`config.mk`:
```
export PLATFORM = asap7
export DESIGN_NAME = alpaca_multadd
export DESIGN_NICKNAME = d
export VERILOG_FILES = /design/src/rtl/alpaca_multadd_pkg.sv /design/src/rtl/alpaca_multadd_mult.sv /design/src/rtl/alpaca_multadd.sv
export SDC_FILE = /design/constraint.sdc
export NUM_CORES = 1
export LEC_CHECK = 0
export BUFFER_PORTS_ARGS = -buffer_cell BUFx4_ASAP7_75t_R
export CAP_MARGIN = 10
export CELL_PAD_IN_SITES_DETAIL_PLACEMENT = 1
export CELL_PAD_IN_SITES_GLOBAL_PLACEMENT = 1
export CORE_MARGIN = 0.5
export CORE_UTILIZATION = 45
export CORNER = TC
export DETAILED_ROUTE_END_ITERATION = 10
export GPL_TIMING_DRIVEN = 0
export PLACE_DENSITY = 0.73
export SETUP_SLACK_MARGIN = 10.0
export SYNTH_ARGS = -nofsm -noshare
export SYNTH_HDL_FRONTEND = slang
export SYNTH_HIERARCHICAL = 1
export SYNTH_MINIMUM_KEEP_SIZE = 0
export SYNTH_SLANG_ARGS = --single-unit
```
`constraint.sdc`:
```
# times in ps, capacitances in fF
create_clock -name clk -period 2140 [get_ports clk]
set_clock_uncertainty 10 [all_clocks]
set_input_delay 428 -clock clk [delete_from_list [all_inputs] [get_ports clk]]
set_output_delay 428 -clock clk [all_outputs]
set_load 0.5 [all_outputs]
```
`src/rtl/alpaca_multadd_pkg.sv`:
```
// Shared fixed-point types and pipeline constants for the ALPACA multiply-add cell.
// Operands are Q1.15; the product and the final sum carry 30 fractional bits.
package alpaca_multadd_pkg;

   localparam int WIDTH      = 16;
   localparam int FRAC_WIDTH = 15;
   localparam int MULT_LAT   = 4;
   localparam int LAT        = MULT_LAT + 1;
   localparam int PERIOD     = 10;

   typedef logic signed [WIDTH-1:0]   sample_t;
   typedef logic signed [2*WIDTH-1:0] prod_t;
   typedef logic signed [2*WIDTH:0]   mac_t;

endpackage

```
`src/rtl/alpaca_multadd_mult.sv`:
```
// Pipelined signed WIDTH x WIDTH multiplier, DSP48-style: A/B input registers,
// then an M register and MULT_LAT-2 further product registers.
module alpaca_mult
   import alpaca_multadd_pkg::*;
(
   input  logic                      clk,
   input  logic                      rst,
   input  logic signed [WIDTH-1:0]   i_a,
   input  logic signed [WIDTH-1:0]   i_b,
   output logic signed [2*WIDTH-1:0] o_p
);

   sample_t r_a;
   sample_t r_b;
   prod_t   r_p [MULT_LAT-1];

   always_ff @(posedge clk or posedge rst) begin
      if (rst) begin
         r_a <= '0;
         r_b <= '0;
         // NOTE: the product stages are reset element by element so an
         // in-flight result can never reappear after a mid-stream reset.
         for (int i = 0; i < MULT_LAT-1; i++) r_p[i] <= '0;
      end else begin
         r_a    <= i_a;
         r_b    <= i_b;
         r_p[0] <= prod_t'(r_a) * prod_t'(r_b);
         for (int i = 1; i < MULT_LAT-1; i++) r_p[i] <= r_p[i-1];
      end
   end

   assign o_p = r_p[MULT_LAT-2];

endmodule

```
`src/rtl/alpaca_multadd.sv`:
```
// Full-precision signed multiply-add, dout = a*b + c, one operand set per cycle.
// The addend rides its own delay line so it meets the product of the same cycle.
module alpaca_multadd
   import alpaca_multadd_pkg::*;
(
   input  logic                    clk,
   input  logic                    rst,
   input  logic signed [WIDTH-1:0] i_a_data,
   input  logic signed [WIDTH-1:0] i_b_data,
   input  logic signed [WIDTH-1:0] i_c_data,
   output logic signed [2*WIDTH:0] o_dout_data
);

   prod_t   w_p;
   sample_t r_c [MULT_LAT];
   mac_t    r_dout;

   alpaca_mult u_mult (
      .clk (clk),
      .rst (rst),
      .i_a (i_a_data),
      .i_b (i_b_data),
      .o_p (w_p)
   );

   // c is sign-extended before the shift so its binary point lands on the product's.
   always_ff @(posedge clk or posedge rst) begin
      if (rst) begin
         for (int i = 0; i < MULT_LAT; i++) r_c[i] <= '0;
         r_dout <= '0;
      end else begin
         r_c[0] <= i_c_data;
         for (int i = 1; i < MULT_LAT; i++) r_c[i] <= r_c[i-1];
         r_dout <= mac_t'(w_p) + (mac_t'(r_c[MULT_LAT-1]) <<< FRAC_WIDTH);
      end
   end

   assign o_dout_data = r_dout;

endmodule

```
# After elaboration in Yosys (flattened, before gate mapping)
# Index checks and enable logic that the tools add are counted.
# totals
regBits	225
latchBits	0
ram_bits	0
mem_bits_ro	0
elab_cells	12
memories	0
# classes
n_addsub	1
multipliers	1
div	0
magnitude_cmp	0
n_eq_ne	0
shifts	0
muxes	0
bitwise	0
reduce_logical	0
# ops
cell	count
32-bit by 31-bit adder with 33-bit output	1
16-bit by 16-bit multiplier with 32-bit output	1

# Longest topological paths before layout
# Gate-level depths: netlist of the first run.
# logic_depth
depth_word	1
mapped_depth	29
mapped_depth_nobuf	26

# Modules after synthesis
# The synthesis of the first run kept the hierarchy.
# modules_own_cells
module	n_inst	cells_per_inst	area_per_inst_um2	seq_area_each_um2
alpaca_mult	1	1637	201.364	48.522
alpaca_multadd	1	336	57.649	36.771

# Least setup slack after synthesis of the first run
# OpenSTA, ideal clock, no wires.
# synth_path
path_type	flip-flop to flip-flop
from	register u_mult.r_b[2]
to	register u_mult/r_p[93] (netlist name)
setup_ps	18.8
t_arrival_ps	937.6
required_ps	2111.2
setup_slack_ps	1173.6
path_stages_with_launch	26
path_buffers	3
period_less_slack_ps	966.4
cell_sequence	DFFASRHQNx1 BUFx2 BUFx2 NOR2x1 FAx1 INVx1 FAx1 BUFx3 OR3x1 INVx1 FAx1 XOR2x2 FAx1 INVx1 FAx1 INVx1 FAx1 MAJx2 MAJx2 OA21x2 OA21x2 OA21x2 OA21x2 OA21x2 OA21x2 XNOR2x2
# synth_via
elab_chain_len	1
# synth_rtl
element	line	text
from (decl)	alpaca_multadd_mult.sv:14	sample_t r_b;
from (signal assigned)	alpaca_multadd_mult.sv:26	r_b <= i_b;
16-bit by 16-bit multiplier with 32-bit output	alpaca_multadd_mult.sv:27	r_p[0] <= prod_t'(r_a) * prod_t'(r_b);
to (decl)	alpaca_multadd_mult.sv:15	prod_t r_p [MULT_LAT-1];
# Every way passes these cells.

# Worst setup path in the final report of the first run
# Same ends and word-level chain as after synthesis.

==> run_results.csv, run 1 <==
group,metric,value,unit
worst_setup_path,path_buf_inv,7,
detailed_routing,via_count,14987,
detailed_routing,dr.pass1.iters,4,
floorplanning,die-area,625,µm²
clocking,cts.sinks,225,
worst_setup_path,slowest_delay,123,ps
clocking,cts_root_buf,"BUFx8",
floorplanning,dieHeight,25.0,µm
worst_setup_path,arrival,1122,ps
sta,relSlewSlack,47.1,%
clocking,clkLatencyLatePin,87,ps
sta,finalCritPeriodShare,49.7,%
floorplanning,core-area,568,µm²
worst_setup_path,startpoint_type,"flop",
worst_setup_path,crit_type,"flop to flop",
detailed_routing,vias_per_cell,6.03,
worst_setup_path,crit_family,"adder cells",
final_layout,area_growth,12.2,%
global_route,grt_start_max_net_pins,58,
run_status,status,"completed",
detailed_routing,drt_iter0_drc,278,
clocking,cts_buffer_depth,3,
detailed_routing,ant_nets,0,
floorplanning,rows,88,
final_layout,finalNetCount,2584,
worst_setup_path,cp-end-kind,"flop",
sta,setup_viol,0,
global_route,grt.total_usage,9.45,%
sta,max_freq,941,MHz
final_layout,fillers,3882,
global_route,overflow,0,
clocking,clkTransAtPathRegs,16,ps
yosys,synth_area,259,µm²
worst_setup_path,cp.required,2198,ps
sta,setup_ws,1077,ps
yosys,synth_warnings,33,
sta,tightest_slew,169,ps
clocking,postCtsSetupRepairBufs,0,
clocking,ctsHoldBuffers,0,
floorplanning,die_w,25.0,µm
final_layout,antenna_cells,0,
run,maxCapViolCount,0,
placed_design,dp_hpwl,3860,µm
detailed_routing,wl,4620,µm
global_route,grt_pass1_wl,7610,µm
placed_design,pre_cts_ws,1072,ps
yosys,async_flop_share,100,%
yosys,synth_cell_types,42,
floorplanning,io_pins,83,
yosys,ys_seq_area_share,32.9,%
sta,rsz0062_at_grt,"false",
clocking,h-tree-depth,1,
floorplanning,start_util,45.6,%
placed_design,io_buffers,82,
sta,finalHoldViolCount,0,
clocking,cts_resized,0,
clocking,cts_buffers,16,
yosys,postSynthCellCount,1973,
sta,fin_crit,1063,ps
global_route,grt_pass1_vias,15215,
placed_design,gp_congestion,0.559,
detailed_routing,drc,0,
yosys,syn_avg_cell_area,0.131,µm²
worst_hold_path,hold_path.class,"flop to flop",
yosys,synth_seq_cells,225,
yosys,ys.flop_type,"DFFASRHQNx1",
worst_setup_path,crit_path_max_fanout,10,
detailed_routing,wl_per_cell,1.86,µm
sta,slew_viol_final,0,
final_layout,drive_gt1_share,27.4,%
sta,setup_tns,0,ps
worst_setup_path,crit_slowest_cell,"FAx1",
clocking,cts_tree,"done",
kinds of logic after synthesis:
group / synth area share (%)
compound gates: 5.99
xor+xnor: 10.8
fa+ha+maj: 21.0
buf+inv: 13.0
flops: 32.9
other cells: 0.0338
simple gates: 16.2
worst paths after layout:
kind                                               start  slack, ps                  endpoint  depth (start not counted)
worst min register to register  u_mult/r_p[59]$_DFF_PP0_         29  u_mult/o_p[27]$_DFF_PP0_                          1
worst min-delay path            u_mult/r_p[59]$_DFF_PP0_         29  u_mult/o_p[27]$_DFF_PP0_                          1
min in group asynchronous                            rst        347  o_dout_data[3]$_DFF_PP0_                          2
max in group asynchronous                            rst       1649         r_c[57]$_DFF_PP0_                          4
worst max-delay path             u_mult/r_b[2]$_DFF_PP0_       1077  u_mult/r_p[93]$_DFF_PP0_                         25
worst max register to register   u_mult/r_b[2]$_DFF_PP0_       1077  u_mult/r_p[93]$_DFF_PP0_                         25
sequential cells by signal (all words and copies together) (netlist names):
signal and flops:
u_mult/r_p 64, r_c 64, u_mult/r_b 16, u_mult/r_a 16, o_dout_data 33, u_mult/o_p 32
layout by cell type (no fill, tap or decap), types with 6 or more instances in the layout:
cell type	Yosys	final
AND4x1	6	6
AND2x2	50	50
OR3x1	27	27
OAI21x1	9	9
MAJx2	51	51
XNOR2x2	96	96
OA31x2	6	6
OA21x2	31	31
OR4x1	10	10
TIEHIx1	2	225
INVx1	580	578
BUFx2	98	99
AO22x1	10	10
DFFASRHQNx1	225	225
BUFx16f	0	14
NAND2x1	43	43
BUFx3	6	6
OR2x2	76	76
AO21x1	20	20
AND3x1	18	18
FAx1	234	234
XNOR2x1	12	12
NOR2x1	233	233
AOI21x1	7	7
BUFx4	0	82
OA211x2	16	16
XOR2x2	65	65
stage by stage:
step	instances	utilization [%]	hold slack, ps	instance area, µm²
2_1_floorplan	2196	-	36.6	269
3_3_place_gp	2454	49.7	36.7	282
3_5_place_dp	2458	50.0	37.1	284
4_1_cts	2486	51.1	26.5	291
5_1_grt	2486	51.1	31.0	291
6_report	2486	51.1	28.9	291
cell usage after synthesis (10+ instances only):
cell type	count	area share (%)
OA211x2	16	0.72
NOR2x1	233	7.9
NAND2x1	43	1.5
OR4x1	10	0.39
XNOR2x1	12	0.81
AO21x1	20	0.68
INVx1	580	9.8
OR3x1	27	0.91
MAJx2	51	2.6
AND2x2	50	1.7
XNOR2x2	96	5.9
OR2x2	76	2.6
BUFx2	98	2.8
DFFASRHQNx1	225	33
XOR2x2	65	4.0
FAx1	234	18
AO22x1	10	0.51
AND3x1	18	0.61
OA21x2	31	1.2
cell type report:
type,count,area (µm²),share of cell area [%]
inverter,583,25.6,8.81
clock buffer,20,5.47,1.88
tap,176,5.13,1.77
buffer,108,8.25,2.84
multi-input combinational,1055,140,48.1
tie,225,9.84,3.39
sequential,225,85.3,29.3
clock inverter,8,1.14,0.391
timing repair buffer,86,10.1,3.48
per-layer routing:
| layer | routed length (µm) | up-vias | part of all wire, % | track usage, % |
|---|---|---|---|---|
| M7 | 0 | - | 0 | 0 |
| M6 | 0 | 0 | 0 | 0 |
| M5 | 83 | 0 | 1.8 | 1.20 |
| M4 | 335 | 71 | 7.3 | 1.96 |
| M3 | 2470 | 557 | 54 | 20.7 |
| M2 | 1730 | 8843 | 37 | 22.1 |
| M1 | - | 5516 | - | - |
Power of run 1 is left out: the tool's default activity adds up to more than one toggle a clock period on the data nets, which glitch-free logic cannot reach.
==> run 2, diff against run 1 <==
- PLACE_DENSITY: 0.73 -> 0.76
- clock period: 2140 -> 950 ps (I/O delays scaled with it)
==> run_results.csv, run 2 (synthesized netlist as in run 1, its figures left out) <==
group,metric,value,unit
run_status,status,"completed",
final_layout,final_area,294,µm²
worst_hold_path,hold_path.class,"flop to flop",
sta,rsz0062_at_grt,"true",
final_layout,mostFrequentLayoutCell,"INVx1",
final_layout,mostFrequentLayoutCells,"INVx1, FAx1, NOR2x1",
floorplanning,dieHeight,25.0,µm
worst_setup_path,crit_path_max_fanout,10,
clocking,cts.sinks,225,
detailed_routing,via_count,15299,
sta,slew_viol_final,0,
global_route,grt.total_usage,9.56,%
clocking,clkLatencyLatePin,88,ps
final_layout,area_growth,13.4,%
global_route,grt_util_m3,21.6,%
sta,relSlewSlack,58.0,%
floorplanning,die_w,25.0,µm
final_layout,finalNetCount,2618,
detailed_routing,wl,4680,µm
floorplanning,core-area,568,µm²
worst_setup_path,crit_slowest_cell,"DFFASRHQNx1",
worst_setup_path,ff2ff_path_depth,27,
sta,finalCritPeriodShare,96.9,%
worst_setup_path,r2r_slack,29,ps
floorplanning,die-area,625,µm²
global_route,use_m2,21.8,%
worst_setup_path,crit_type,"flop to flop",
floorplanning,start_util,45.6,%
detailed_routing,drt_iter0_drc,389,
sta,finalHoldViolCount,0,
final_layout,drive_gt1_share,28.4,%
detailed_routing,wl_per_cell,1.86,µm
placed_design,dp_cells,2458,
placed_design,post_dp_cell_area,284,µm²
final_layout,finalNonFillerCells,2518,
placed_design,gp_congestion,0.566,
worst_setup_path,slowest_delay,71,ps
global_route,grt_start_max_net_pins,59,
global_route,grt_pass1_vias,15482,
worst_setup_path,startpoint_type,"flop",
floorplanning,rows,88,
global_route,overflow,0,
detailed_routing,ant_nets,0,
detailed_routing,vias_per_cell,6.08,
clocking,cts_root_buf,"BUFx8",
global_route,grt_pass1_wl,7700,µm
sta,max_freq,1090,MHz
worst_setup_path,cp.required,1006,ps
clocking,clkTransAtPathRegs,15,ps
placed_design,dp_hpwl,3910,µm
worst_setup_path,cp-end-kind,"flop",
global_route,use_m4,1.78,%
detailed_routing,dr.pass1.iters,3,
clocking,cts_tree,"done",
sta,tightest_slew,134,ps
floorplanning,io_pins,83,
sta,fin_crit,921,ps
global_route,busiest_layer,"M2",
worst_hold_path,holdPathStages,1,
clocking,cts_buffer_depth,3,
run,maxCapViolCount,0,
clocking,h-tree-depth,1,
worst_setup_path,arrival,976,ps
final_layout,antenna_cells,0,
clocking,cts_buffers,15,
placed_design,io_buffers,82,
detailed_routing,drc,0,
sta,setup_viol,0,
## run 2: changes by cell type in the layout (fill, tap and decap cells not counted), sizes merged
cell / change
BUF: +32
CKINVDC: -1
INV: +1
## run 2: timing repair
action / CTS / global route
hold buffers: 0 / 0
gates cloned: 0 / 0
setup buffers: 19 / 18
gates resized for setup: 3 / 36
pin swaps: 13 / 23
endpoints found under the setup margin: 12 / 11
## run 2: final timing paths
kind | from | to
setup reg to reg | u_mult/r_b[4]$_DFF_PP0_ | u_mult/r_p[93]$_DFF_PP0_
hold reg to reg | u_mult/r_p[43]$_DFF_PP0_ | u_mult/o_p[11]$_DFF_PP0_
hold / removal | u_mult/r_p[43]$_DFF_PP0_ | u_mult/o_p[11]$_DFF_PP0_
min in group asynchronous | rst | o_dout_data[0]$_DFF_PP0_
setup / recovery | u_mult/r_b[4]$_DFF_PP0_ | u_mult/r_p[93]$_DFF_PP0_
max in group asynchronous | rst | r_c[30]$_DFF_PP0_
## run 2: metal layers
metal,routed length (µm),vias up
M1,-,5582
M2,1670,9033
M3,2580,623
M4,362,61
M5,70,0
M6,0,0
M7,0,-
## run 2: layout make-up
class,count,area [µm²]
Buffer,106,9.21
Clock buffer,17,4.62
Clock inverter,8,0.802
Fill cell,3899,275
Inverter,583,25.6
Multi-Input combinational cell,1055,140
Sequential cell,225,85.3
Tap cell,176,5.13
Tie cell,225,9.84
Timing Repair Buffer,123,13.4
## run 2: metrics by stage
stage | hold WS [ps] | setup WS (ps) | utilization, % | TNS (ps)
finish | 30.8 | 29.2 | 51.7 | 0
global route | 33.1 | -3.98 | 51.7 | -3.98
CTS | 30.5 | 1.89 | 51.3 | 0
detailed placement | 37.1 | -103 | 50.0 | -353
global placement | 36.6 | -88.6 | 49.7 | -238
floorplan | 36.6 | 10.5 | - | 0
## run 2: worst max-delay path, delay by kind of cell (launching register included)
kind / cells / cell delay (ps)
xor gates and xnor gates: 2 / 57
buffers and inverters: 9 / 224
AOI/OAI and AO/OA: 6 / 153
adders and majority gates: 8 / 320
and+or+nand+nor: 2 / 57
DFF: 1 / 71
Power of run 2 is left out for the same reason.
==> run 3, diff against run 2 <==
- REMOVE_ABC_BUFFERS: not set -> 1
==> run_results.csv, run 3 (synthesized netlist as in run 1, its figures left out) <==
group,metric,value,unit
run_status,status,"completed",
clocking,h-tree-depth,1,
detailed_routing,vias_per_cell,6.07,
clocking,cts_tree,"done",
sta,slew_viol_final,0,
worst_setup_path,path_buf_inv,7,
clocking,cts_resized,0,
global_route,overflow,0,
clocking,clkTransAtPathRegs,19,ps
worst_setup_path,cp.required,1003,ps
placed_design,gp_congestion,0.553,
worst_setup_path,crit_cells,25,
worst_setup_path,arrival,960,ps
worst_setup_path,crit_slowest_cell,"DFFASRHQNx1",
floorplanning,rows,88,
worst_setup_path,cp-end-kind,"flop",
final_layout,mostFrequentLayoutCell,"INVx1",
sta,fin_crit,907,ps
global_route,grt_start_max_net_pins,64,
final_layout,mostFrequentLayoutCells,"INVx1, FAx1, NOR2x1",
global_route,grt_pass1_vias,15464,
floorplanning,io_pins,83,
final_layout,antenna_cells,0,
sta,setup_viol,0,
clocking,clkLatencyLatePin,85,ps
sta,relSlewSlack,32.5,%
worst_setup_path,slowest_delay,71,ps
placed_design,io_buffers,82,
global_route,grt_pass1_wl,7710,µm
final_layout,area_growth,13.7,%
final_layout,finalNetCount,2600,
sta,rsz0062_at_grt,"false",
detailed_routing,drc,0,
worst_hold_path,hold_path.class,"flop to flop",
detailed_routing,via_count,15185,
sta,setup_ws,42.6,ps
detailed_routing,wl_per_cell,1.83,µm
floorplanning,die_w,25.0,µm
placed_design,dp_cells,2350,
sta,max_freq,1100,MHz
sta,tightest_slew,216,ps
run,maxCapViolCount,0,
sta,setup_tns,0,ps
clocking,cts.sinks,225,
worst_hold_path,holdPathStages,1,
floorplanning,core-area,568,µm²
placed_design,dp_hpwl,3360,µm
detailed_routing,drt_iter0_drc,335,
clocking,ctsHoldBuffers,0,
floorplanning,dieHeight,25.0,µm
detailed_routing,dr.pass1.iters,4,
floorplanning,die-area,625,µm²
clocking,cts_root_buf,"BUFx8",
worst_setup_path,ff2ff_path_depth,25,
detailed_routing,ant_nets,0,
global_route,grt.total_usage,9.44,%
worst_setup_path,crit_family,"adder cells",
clocking,cts_buffer_depth,3,
final_layout,drive_gt1_share,27.9,%
clocking,cts_buffers,14,
placed_design,pre_cts_ws,-364,ps
worst_setup_path,crit_path_max_fanout,15,
final_layout,finalNonFillerCells,2500,
floorplanning,start_util,45.6,%
sta,finalHoldViolCount,0,
sta,finalCritPeriodShare,95.5,%
worst_setup_path,crit_type,"flop to flop",
worst_setup_path,startpoint_type,"flop",
final_layout,final_core_util,51.8,%
detailed_routing,wl,4590,µm
run 3: cell count changes in the layout (fill, tap and decap cells not counted), sizes merged:
cell	delta
BUF	-16
CKINVDC	+1
INV	-3
run 3: per-stage QoR:
step           cell area [µm²]  hold slack [ps]
3_5_place_dp               276             37.1
2_1_floorplan              261             36.6
3_3_place_gp               274             36.7
5_1_grt                    295             31.8
6_report                   295             30.0
4_1_cts                    293             30.2
run 3: final timing paths:
check	from	endpoint	slack (ps)
worst max-delay path	u_mult/r_a[4]$_DFF_PP0_	u_mult/r_p[93]$_DFF_PP0_	43
worst min-delay path	u_mult/r_p[52]$_DFF_PP0_	u_mult/o_p[20]$_DFF_PP0_	30
max in group asynchronous	rst	r_c[26]$_DFF_PP0_	706
worst max register to register	u_mult/r_a[4]$_DFF_PP0_	u_mult/r_p[93]$_DFF_PP0_	43
worst min register to register	u_mult/r_p[52]$_DFF_PP0_	u_mult/o_p[20]$_DFF_PP0_	30
min in group asynchronous	rst	o_dout_data[3]$_DFF_PP0_	112
run 3: worst register-to-register path: cells and delay by family, from the launching register on:
family                     cells  stage delay [ps]
and+or+nand+nor                2               78
AOI/OAI and AO/OA              6              153
buffers and inverters          7              175
DFF                            1               71
xor gates and xnor gates       2               57
adders and majority gates      8              343
run 3: cell type report:
cell class              instances  area [µm²]
inverters                     583        25.6
tie cells                     225        9.84
clock inverters                 6       0.744
clock buffers                  18        4.86
well taps                     176        5.13
repair buffers                212        23.2
multi-input cells            1055         140
flip-flops and latches        225        85.3
fillers                      3883         274
run 3: timing repair:
action,in CTS,in global routing
setup endpoints to repair,25,8
setup buffers,105,21
pin swaps,8,10
run 3: routing by layer:
metal / routed length, µm / track usage [%]
M7: 0 / 0
M6: 0 / 0
M5: 70 / 1.01
M4: 243 / 1.11
M3: 2580 / 21.7
M2: 1700 / 21.9
Power of run 3 is left out for the same reason.
